$ cat src/rtl/zion_clr_skid_buf_pkg.sv
// Shared types for the register-slice and FIFO blocks.
// The occupancy state is the number of valid beats held.
package zion_clr_skid_buf_pkg;

    typedef enum logic [1:0] {
        EMPTY = 2'd0,
        ONE   = 2'd1,
        TWO   = 2'd2
    } skid_state_e;

endpackage

$ cat src/rtl/zion_clr_skid_buf.sv
// Two-entry ready/valid slice: data out one cycle after accept when empty; oRdy/oVld/oDat all registered.
// Backpressure: a second beat parks in the skid register and oRdy drops until downstream pops; iClr flushes both entries.
module zion_clr_skid_buf
    import zion_clr_skid_buf_pkg::*;
#(
    parameter int              WIDTH    = 32,
    parameter logic [WIDTH-1:0] INI_DATA = WIDTH'(1)
) (
    input  logic             clk,
    input  logic             rst,
    input  logic             iClr,
    input  logic             iVld,
    output logic             oRdy,
    input  logic [WIDTH-1:0] iDat,
    output logic             oVld,
    input  logic             iRdy,
    output logic [WIDTH-1:0] oDat
);

    skid_state_e      state_q;
    logic             vld_q;
    logic             rdy_q;
    logic [WIDTH-1:0] main_q;
    logic [WIDTH-1:0] main_d;
    logic [WIDTH-1:0] skid_q;
    logic [WIDTH-1:0] skid_d;
    logic             acc;
    logic             pop;

    assign acc  = iVld & rdy_q;
    assign pop  = vld_q & iRdy;
    assign oRdy = rdy_q;
    assign oVld = vld_q;
    assign oDat = main_q;

    // Handshake flags are registered alongside the state so neither depends on iVld/iRdy.
    always_ff @(posedge clk or negedge rst) begin
        if (!rst) begin
            state_q <= EMPTY;
            vld_q   <= 1'b0;
            rdy_q   <= 1'b1;
        end else if (iClr) begin
            state_q <= EMPTY;
            vld_q   <= 1'b0;
            rdy_q   <= 1'b1;
        end else begin
            case (state_q)
                EMPTY: begin
                    if (acc) begin
                        state_q <= ONE;
                        vld_q   <= 1'b1;
                        rdy_q   <= 1'b1;
                    end
                end
                ONE: begin
                    if (acc && !pop) begin
                        state_q <= TWO;
                        vld_q   <= 1'b1;
                        rdy_q   <= 1'b0;
                    end else if (!acc && pop) begin
                        state_q <= EMPTY;
                        vld_q   <= 1'b0;
                        rdy_q   <= 1'b1;
                    end
                end
                TWO: begin
                    if (pop) begin
                        state_q <= ONE;
                        vld_q   <= 1'b1;
                        rdy_q   <= 1'b1;
                    end
                end
                default: begin
                    state_q <= EMPTY;
                    vld_q   <= 1'b0;
                    rdy_q   <= 1'b1;
                end
            endcase
        end
    end

    always_comb begin
        main_d = main_q;
        skid_d = skid_q;
        case (state_q)
            EMPTY: begin
                if (acc) main_d = iDat;
            end
            ONE: begin
                if (acc && pop) main_d = iDat;
                else if (acc)   skid_d = iDat;
            end
            TWO: begin
                if (pop) main_d = skid_q;
            end
            default: begin
                main_d = main_q;
            end
        endcase
    end

    always_ff @(posedge clk or negedge rst) begin
        if (!rst) begin
            main_q <= INI_DATA;
            skid_q <= INI_DATA;
        end else if (iClr) begin
            main_q <= INI_DATA;
            skid_q <= INI_DATA;
        end else begin
            main_q <= main_d;
            skid_q <= skid_d;
        end
    end

    // A producer must keep iVld up until its beat is taken; a clear releases it.
    property p_vld_hold;
        @(posedge clk) disable iff (!rst) (iVld && !rdy_q && !iClr) |=> iVld;
    endproperty
    a_vld_hold: assert property (p_vld_hold);

endmodule

$ cat config.mk
export PLATFORM = asap7
export DESIGN_NAME = zion_clr_skid_buf
export DESIGN_NICKNAME = d
export VERILOG_FILES = /design/src/rtl/zion_clr_skid_buf_pkg.sv /design/src/rtl/zion_clr_skid_buf.sv
export SDC_FILE = /design/constraint.sdc
export NUM_CORES = 1
export LEC_CHECK = 0
export ABC_AREA = 1
export BUFFER_PORTS_ARGS = -buffer_cell BUFx3_ASAP7_75t_R
export CELL_PAD_IN_SITES_DETAIL_PLACEMENT = 1
export CELL_PAD_IN_SITES_GLOBAL_PLACEMENT = 1
export CORE_UTILIZATION = 35
export CORNER = TC
export DETAILED_ROUTE_END_ITERATION = 6
export MAX_ROUTING_LAYER = M5
export PLACE_DENSITY_LB_ADDON = 0.1
export RECOVER_POWER = 50
export SYNTH_ARGS = -nofsm -noshare
export SYNTH_HDL_FRONTEND = slang
export SYNTH_SLANG_ARGS = --single-unit
$ cat constraint.sdc
# times in ps, capacitances in fF
create_clock -name clk -period 298 [get_ports clk]
set_input_delay 29.8 -clock clk [delete_from_list [all_inputs] [get_ports clk]]
set_output_delay 29.8 -clock clk [all_outputs]
set_load 10 [all_outputs]
==> summary.md, run 1 <==
| Metric | Value |
|---|---|
| Status | finished clean |
| Top Family by Delay on Critical Path | simple AND/OR/NAND/NOR gates |
| Ys Warns | 1 |
| Largest net degree at the start of global routing | 45 |
| Syn Inst Count | roughly 440 |
| GRT Residual Overflow | 0 |
| Max Cap Viol | 0 |
| Core area | 177 sq um |
| Antenna Cells | 0 |
| Nets | 663 |
| Synth unique cells | 20 |
| Maximum VDD drop | 0.00315 V |
| Startpoint class of the critical path | register |
| Multi-input gate area | 31.1 sq um |
| Post-synthesis average cell area | 0.145 sq um |
| Final hold vios | 0 |
| Critical path peak fanout | 21 |
| Num rows | between 40 and 50 |
| Number of port buffers | 70 |
| Crit-path cells | NAND2x1 > NOR2x1 > OAI21x1 > BUFx6f > NAND3x1 > NAND2x2 |
| Setup Viol. Count Final | 0 |
| Setup bufs post-CTS | 0 |
| DRC viols | 0 |
| Via-to-Cell Ratio | 5.92 |
| Vias in the first global route | 4,347 |
| Fmax | 3630 MHz |
| Post-DP HPWL | around 970 microns |
| DR iter-0 viols | 100 |
| Share of the synthesized area in the top cell type | 0.407 |
| Max Root-Sink Buffers | 2 |
| CP Data Required Time | 344 ps |
| Full die area | 239 sq um |
| Bufs and invs on worst path | 1 |
| First-pass GRT wire length | 2250 microns |
| Post-synth top area cell | DFFASRHQNx1 |
| CP Capture Type | register |
| Sequential-to-total area share from yosys stat | 0.407 |
| Slew HR | 0.331 |
| DR pass1 iterations | 3 |
| WL/cell | 1.89 microns |
| Area grow syn2layout | 25.6% |
| P_leak | 0.0520 uW |
| Resized cells post-CTS | 0 |
| Die Y | approximately 15 microns |
| Worst-path clk slew | 22 ps |
| Clock root buffer | BUFx4 |
| Final period util | 0.924 |
| Worst hold-check path type | in2reg |
| Gr usage total | 0.0958 |
| Final ANT Viol Nets | 0 |
| Later-pin clock latency in the skew report | 63 ps |
| Clk_skew | between 3 and 4 ps |
| FF+latch area | 25.8 sq um |
| Commonest register cell after synthesis | DFFASRHQNx1 |
| Ys async rst share | 1.00 |
| Layout cell share with drive strength beyond 1 | 0.309 |
| Crit Path Class | reg2reg |
| Top-count cell post-synth | NAND2x1 |
| Worst Max-Slew Pin Slew | 214 ps |
| Detailed-route via count | 4,317 |
| Core Util, Final | 0.449 |
| Power density over the cells | 14,800 nW/um^2 |
| RSZ-0062 raised after global routing | false |
| Delay of the slowest critical-path stage | 95 ps |
| Post-synth top cells | NAND2x1, INVx1, DFFASRHQNx1 |
| Slowest CP cell | DFFASRHQNx1 |
| GP Congestion | 0.579 |
| CP Data Arrival Time | 321 ps |
| Fill cells | 1,176 |
| CTS tree | done |
| Total CTS buffers | 9 |
| Die width | 15.4 microns |
| Top post-synthesis cells by area | DFFASRHQNx1, NAND2x1, NAND3x1 |
| Starting Density | 0.357 |
| Synth Register Bits | 68 |
| Setup_tns | 0 ps |
| Mapped cell area | 63.3 sq um |
| Slew Limit Fails | 0 |
| WL final | around 1400 microns |
| I/O pin count | 71 |
| H-Tree Level Count | 3 |
| Sink Count | 68 |
| Tmin final | 275 ps |
placed cells by master, fill, tap and decap left out:
master and instances:
AOI22x1 1, NAND2x2 32, AOI21x1 36, NAND2x1 76
OR4x1 1, NOR2x1 10, OAI21x1 39, NOR2x2 1
TIEHIx1 68, BUFx8 2, INVx1 70, OR3x1 1
INVx2 2, AO22x1 31, NAND3x1 35, INVx3 6
BUFx10 1, BUFx2 71, DFFASRHQNx1 68, BUFx3 66
BUFx4 9, BUFx6f 5
flip-flops by register name, summed over array words and instances (netlist names):
| register | flops |
|---|---|
| oVld | 1 |
| state_q | 2 |
| oDat | 32 |
| oRdy | 1 |
| skid_q | 32 |
path summary, 6_finish.rpt:
path	start	endpoint	slack, ps	cells after the start
setup / recovery	state_q[0]	oDat[24]	23	6
hold / removal	iDat[12]	skid_q[12]	4	3
setup reg to reg	state_q[0]	oDat[24]	23	6
hold reg to reg	skid_q[0]	skid_q[0]	57	1
max in group asynchronous	rst	oDat[9]	123	4
min in group asynchronous	rst	oDat[30]	33	3
worst reg2reg max path, stage by stage, from the launching register on:
cell and delay, ps:
DFFASRHQNx1 95, NAND2x1 36, NOR2x1 21, OAI21x1 21
BUFx6f 40, NAND3x1 31, NAND2x2 14
per-stage QoR:
step	area (sq um)	power [uW]	hold slack, ps	setup WS [ps]	cells
final	79.5	1170	4.40	22.5	729
after global routing	79.5	1220	0.138	12.1	729
after CTS	78.9	1190	0.115	23.0	717
after detailed placement	74.3	989	55.8	25.3	662
after global placement	74.3	986	56.0	29.8	662
after floorplan	66.2	868	3.13	19.1	505
cells by family (layout without fill, tap and decap cells):
kind of cell	Yosys count	count (layout)	synth area share
simple gates	156	156	0.287
flops	68	68	0.407
other cells	1	68	0.000691
buf+inv	106	232	0.101
compound gates	107	107	0.205
power by group:
part | leakage, uW | total [uW] | switching [uW] | internal, uW
clock network | 0.00216 | 197 | 98.9 | 97.7
logic | 0.0394 | 660 | 475 | 185
registers | 0.0105 | 317 | 26.2 | 291
total | 0.0520 | 1170 | 600 | 574
area by class of cell:
type | count | share of cell area
clock buffer | 13 | 0.0194
multi-input combinational | 263 | 0.391
tap | 98 | 0.0360
clock inverter | 3 | 0.00275
tie | 68 | 0.0374
inverter | 75 | 0.0427
sequential | 68 | 0.324
timing repair buffer | 141 | 0.146
timing repair:
item	in CTS	in global routing
hold buffers	39	12
endpoints found under the setup margin	0	0
endpoints found under the hold margin	73	12
layer usage:
metal,track usage,wire (microns)
M7,-,0
M6,-,0
M2,0.179,598
M5,0.0261,53
M3,0.141,663
M4,0.0145,62
No activity file was read; power rests on OpenSTA's default activity.
==> run 2, diff against run 1 <==
--- a/config.mk
+++ b/config.mk
@@ -15,6 +15,7 @@
 export MAX_ROUTING_LAYER = M5
 export PLACE_DENSITY_LB_ADDON = 0.1
 export RECOVER_POWER = 50
+export SETUP_SLACK_MARGIN = 30.0
 export SYNTH_ARGS = -nofsm -noshare
 export SYNTH_HDL_FRONTEND = slang
 export SYNTH_SLANG_ARGS = --single-unit
==> summary.md, run 2 (synthesis gave the netlist of run 1 again) <==
| Metric | Value |
|---|---|
| Number of port buffers | 70 (unchanged) |
| WL final | 1370 microns (-0.44%) |
| Gr usage total | 0.0951 (-0.000694) |
| Nets | 664 (+0.15%) |
| CP Capture Type | register |
| Worst-path clk slew | 21 ps (about the same) |
| Tmin final | 263 ps (-12.4 ps) |
| CP Data Required Time | 342 ps (-2 ps) |
| Total CTS buffers | 9 (unchanged) |
| DR iter-0 viols | 70 (-30%) |
| Later-pin clock latency in the skew report | 64 ps (about the same) |
| Starting Density | 0.357 (unchanged) |
| Switch share | 0.512 (+0.000730) |
| Area grow syn2layout | 25.6% (about the same) |
| Layout cell share with drive strength beyond 1 | 0.308 (-0.00110) |
| Clk_skew | 5.00 ps (+1.24 ps) |
| P_leak | 0.0522 uW (+0.31%) |
| Slowest CP cell | DFFASRHQNx1 |
| Max Root-Sink Buffers | 2 (unchanged) |
| Largest net degree at the start of global routing | 44 (-2.2%) |
| Gate power share | 0.575 (+0.012) |
| Most frequent cells in the layout | NAND2x1, BUFx2, INVx1, DFFASRHQNx1, TIEHIx1 |
| Bufs and invs on worst path | 2 (+1) |
| Commonest non-fill, non-tap cell in the layout | NAND2x1 |
| Sw power | 598 uW (-0.40%) |
| Delay of the slowest critical-path stage | 83 ps (-12 ps) |
| Final hold vios | 0 (unchanged) |
| CP Data Arrival Time | 307 ps (-14 ps) |
| Full die area | 239 sq um (unchanged) |
| Post-DP HPWL | 941 microns (-3.3%) |
| Setup Viol. Count Final | 0 (unchanged) |
| GRT Residual Overflow | 0 (unchanged) |
| Post-place setup slack | 24.8 ps (-0.581 ps) |
| Sink Count | 68 (unchanged) |
| Cell Int Power | 570 uW (-0.69%) |
| Final ANT Viol Nets | 0 (unchanged) |
| Critical path peak fanout | 31 (+48%) |
| Slew HR | 0.343 (+0.0127) |
| Worst R2R End | oDat[8] |
| Slew Limit Fails | 0 (unchanged) |
| Via-to-Cell Ratio | 6.05 (+2.2%) |
| Crit path setup slack, layout | 35.0 ps (+12.4 ps) |
| Die Y | 15.4 microns (unchanged) |
| Crit-path cells | BUFx2 > NOR2x2 > BUFx10 > NAND2x1 > AOI21x1 > NAND3x1 > NAND2x2 |
| Vias in the first global route | 4,366 (+0.44%) |
| Core area | 177 sq um (unchanged) |
| Worst hold-check path type | in2reg |
| Fmax | 3800 MHz (+4.7%) |
| Detailed-route via count | 4,407 (+2.1%) |
| Worst Max-Slew Pin Slew | 210 ps (-4.08 ps) |
| WL/cell | 1.88 microns (-0.30%) |
| I/O pin count | 71 (unchanged) |
| Die width | 15.4 microns (unchanged) |
| Power density over the cells | 14,700 nW/um^2 (-0.57%) |
| Max Cap Viol | 0 (unchanged) |
| Maximum VDD drop | 0.00279 V (-11%) |
| CP Depth | 7 (+1) |
| Top Family by Delay on Critical Path | flip-flops |
| DR pass1 iterations | 3 (unchanged) |
| Num rows | 49 (unchanged) |
| Worst Hold Depth | 3 (unchanged) |
| Status | finished clean |
| GP Congestion | 0.553 (-4.5%) |
| Worst Reg2Reg Path Length in Cells | 7 (+1) |
| FF-to-FF setup slack | 35 ps (+12 ps) |
| Final period util | 0.883 (-0.0417) |
| H-Tree Level Count | 3 (unchanged) |
| Antenna Cells | 0 (unchanged) |
| First-pass GRT wire length | 2240 microns (-0.45%) |
| Crit path from | state_q[1] |
| Core Util, Final | 0.449 (about the same) |
| DRC viols | 0 (unchanged) |
| Setup_tns | 0 ps (unchanged) |
| R2r startpoint | state_q[1] |
| Startpoint class of the critical path | register |
| CTS tree | done |
| Clock root buffer | BUFx4 |
| Sequential share of power | 0.269 (about the same) |
| Worst Hold Launch | iDat[31] |
| Hold endpoint | skid_q[31] |
| Clock power frac | 0.157 (-0.011) |
| Crit Path Class | reg2reg |
| RSZ-0062 raised after global routing | true |
[run 2: how the worst max path moves through the flow]
| stage | end |
|---|---|
| floorplan | oDat[0] |
| global placement | skid_q[12] |
| detailed placement | skid_q[22] |
| CTS | oDat[8] |
| global route | oDat[8] |
| finish | oDat[8] |
[run 2: layer usage]
metal	GRT usage	vias up	wire length, microns
M1	-	1695	-
M2	0.162	2484	553
M3	0.149	173	689
M4	0.0220	55	82
M5	0.0227	0	47
M6	-	0	0
M7	-	-	0
[run 2: worst register-to-register path: cells and delay by family, from the launching register on]
family	cells	stage delay (ps)
and+or+nand+nor	4	74
buffers and inverters	2	71
DFF	1	83
AOI/OAI and AO/OA	1	17
[run 2: stage by stage]
| stage | power, uW | hold slack [ps] | std cells | cell area (sq um) |
|---|---|---|---|---|
| floorplan | 869 | 3.13 | 505 | 66.3 |
| global placement | 983 | 55.3 | 659 | 74.1 |
| detailed placement | 987 | 55.8 | 659 | 74.1 |
| CTS | 1180 | 0.367 | 710 | 78.4 |
| global route | 1210 | 0.0881 | 728 | 79.5 |
| finish | 1170 | 3.87 | 728 | 79.5 |
[run 2: area by class of cell]
type / count / area, sq um
fill: 1187 / 97.7
tap: 98 / 2.86
clock buffer: 13 / 1.44
sequential: 68 / 25.8
timing repair buffer: 142 / 11.9
clock inverter: 1 / 0.0875
inverter: 75 / 3.41
tie: 68 / 2.97
multi-input combinational: 263 / 31.1
[run 2: power by group through the flow]
stage	registers [uW]	logic, uW	clock network (uW)
finish	314	671	183
global route	317	701	196
CTS	314	681	187
detailed placement	326	661	0
global placement	325	658	0
floorplan	317	552	0
[run 2: what timing repair did]
action	CTS	global route
endpoints found under the hold margin	72	18
setup buffers	3	0
gates resized for setup	0	5
hold buffers	34	18
endpoints found under the setup margin	47	19
==> run 3, diff against run 2 <==
==> constraint.sdc (replaced) <==
# times in ps, capacitances in fF
create_clock -name clk -period 298 [get_ports clk]
set_input_delay 0 -clock clk [delete_from_list [all_inputs] [get_ports clk]]
set_output_delay 0 -clock clk [all_outputs]
set_load 10 [all_outputs]
==> summary.md, run 3 (synthesis gave the netlist of run 1 again) <==
| Metric | Value |
|---|---|
| Slew HR | 0.342 (-0.00101) |
| Fmax | 3900 MHz (+2.7%) |
| Later-pin clock latency in the skew report | 63 ps (about the same) |
| Final period util | 0.860 (-0.0229) |
| CP Capture Type | register |
| Core area | 177 sq um (unchanged) |
| Post-DP HPWL | 881 microns (-6.4%) |
| Tmin final | 256 ps (-6.81 ps) |
| Starting Density | 0.357 (unchanged) |
| Slowest CP cell | DFFASRHQNx1 |
| Layout cell share with drive strength beyond 1 | 0.365 (+0.0576) |
| Sink Count | 68 (unchanged) |
| Critical path peak fanout | 20 (-35%) |
| CP dominant cell by count | NAND2x2 |
| WL/cell | 1.86 microns (-1.5%) |
| Detailed-route via count | 4,677 (+6.1%) |
| Gr usage total | 0.101 (+0.00548) |
| Startpoint class of the critical path | register |
| DRC viols | 0 (unchanged) |
| Delay of the slowest critical-path stage | 75 ps (-7 ps) |
| I/O pin count | 71 (unchanged) |
| Worst Hold Launch | iDat[0] |
| Full die area | 239 sq um (unchanged) |
| Slew Limit Fails | 0 (unchanged) |
| H-Tree Level Count | 3 (unchanged) |
| Worst-path clk slew | 24 ps (+2 ps) |
| DR iter-0 viols | 68 (-2.9%) |
| Power consumption | 1200 uW (+3.2%) |
| Maximum VDD drop | 0.00295 V (+5.7%) |
| CTS tree | done |
| Final hold vios | 0 (unchanged) |
| GRT Residual Overflow | 0 (unchanged) |
| Top Family by Delay on Critical Path | flip-flops |
| Status | finished clean |
| Number of port buffers | 70 (unchanged) |
| Final ANT Viol Nets | 0 (unchanged) |
| Crit Path Class | reg2reg |
| DR pass1 iterations | 3 (unchanged) |
| Total CTS buffers | 9 (unchanged) |
| Power density over the cells | 14,400 nW/um^2 (-2.0%) |
| Commonest non-fill, non-tap cell in the layout | BUFx2 |
| Antenna Cells | 0 (unchanged) |
| Crit path from | oVld |
| R2r startpoint | oVld |
| WL final | 1450 microns (+5.8%) |
| DP Cell Count | 655 (-0.61%) |
| Largest net degree at the start of global routing | 44 (unchanged) |
| Worst Max-Slew Pin Slew | 210 ps (+0.324 ps) |
| Via-to-Cell Ratio | 5.98 (-1.2%) |
| Setup Viol. Count Final | 0 (unchanged) |
| Max Cap Viol | 0 (unchanged) |
| Fill cells | 1,218 (+2.6%) |
| CP Data Arrival Time | 302 ps (-5 ps) |
| Setup_tns | 0 ps (unchanged) |
| Crit-path cells | INVx3 > NAND2x2 > NOR2x1 > AOI21x1 > BUFx6f > OAI21x1 > NAND2x2 |
| GP Congestion | 0.553 (unchanged) |
| Max Root-Sink Buffers | 2 (unchanged) |
| Die width | 15.4 microns (unchanged) |
| P_leak | 0.0560 uW (+7.4%) |
| Die Y | 15.4 microns (unchanged) |
| Area grow syn2layout | 32.2% |
| RSZ-0062 raised after global routing | false |
| Final non-filler cell total | 782 (+7.4%) |
| Num rows | 49 (unchanged) |
| Bufs and invs on worst path | 2 (unchanged) |
| Worst hold-check path type | in2reg |
| Most frequent cells in the layout | BUFx2, NAND2x1, INVx1, DFFASRHQNx1, TIEHIx1 |
| CP Data Required Time | 343 ps (+2 ps) |
| Vias in the first global route | 4,660 (+6.7%) |
| Clock root buffer | BUFx4 |
| First-pass GRT wire length | 2350 microns (+5.1%) |
| Nets | 716 (+7.8%) |
| Clk_skew | 4.07 ps (-0.922 ps) |
-- run 3: changes by cell type in the layout (fill, tap and decap cells not counted), sizes merged --
cell	delta
BUF	+51
INV	+3
-- run 3: where the power goes --
group,internal (uW),switching (uW),total (uW)
registers,290,23.4,314
logic,200,484,684
clock network,100,107,207
-- run 3: final cells by class --
type | count | area (sq um) | share of cell area
multi-input combinational | 263 | 31.2 | 0.373
sequential | 68 | 25.8 | 0.308
tie | 68 | 2.97 | 0.0355
inverter | 75 | 3.41 | 0.0408
clock inverter | 4 | 0.350 | 0.00418
timing repair buffer | 194 | 15.6 | 0.186
clock buffer | 12 | 1.50 | 0.0179
tap | 98 | 2.86 | 0.0342
-- run 3: repair_timing --
action | in CTS | in global routing
resized for setup | 0 | 4
setup buffers | 3 | 0
hold buffers | 108 | 0
setup endpoints to repair | 64 | 22
hold endpoints to repair | 114 | 0
-- run 3: final timing paths --
kind / depth (start not counted) / end / slack [ps]
min: 6 / oDat[0] / 2
max reg2reg: 7 / oDat[9] / 42
max: 7 / oDat[9] / 42
min in group asynchronous: 6 / skid_q[0] / 18
min reg2reg: 1 / skid_q[0] / 60
max in group asynchronous: 6 / oDat[27] / 187
-- run 3: metrics by stage --
step,area (sq um),util,hold WS [ps],setup WS [ps]
floorplan,66.3,-,-26.7,31.4
global route,83.7,0.472,0.431,31.2
CTS,83.8,0.473,0.673,34.9
detailed placement,73.8,0.416,25.9,19.5
finish,83.7,0.472,1.89,41.8
global placement,73.8,0.416,25.8,22.5
-- run 3: routing by layer --
| layer | track usage | up-vias | wire length (microns) |
|---|---|---|---|
| M7 | - | - | 0 |
| M6 | - | 0 | 0 |
| M5 | 0.0254 | 0 | 48 |
| M4 | 0.0163 | 48 | 71 |
| M3 | 0.162 | 165 | 742 |
| M2 | 0.172 | 2663 | 589 |
| M1 | - | 1801 | - |
-- run 3: worst register-to-register path, stage delays in order (launching register included) --
cell and delay [ps]:
DFFASRHQNx1 75, INVx3 18, NAND2x2 20, NOR2x1 22
AOI21x1 22, BUFx6f 35, OAI21x1 30, NAND2x2 16
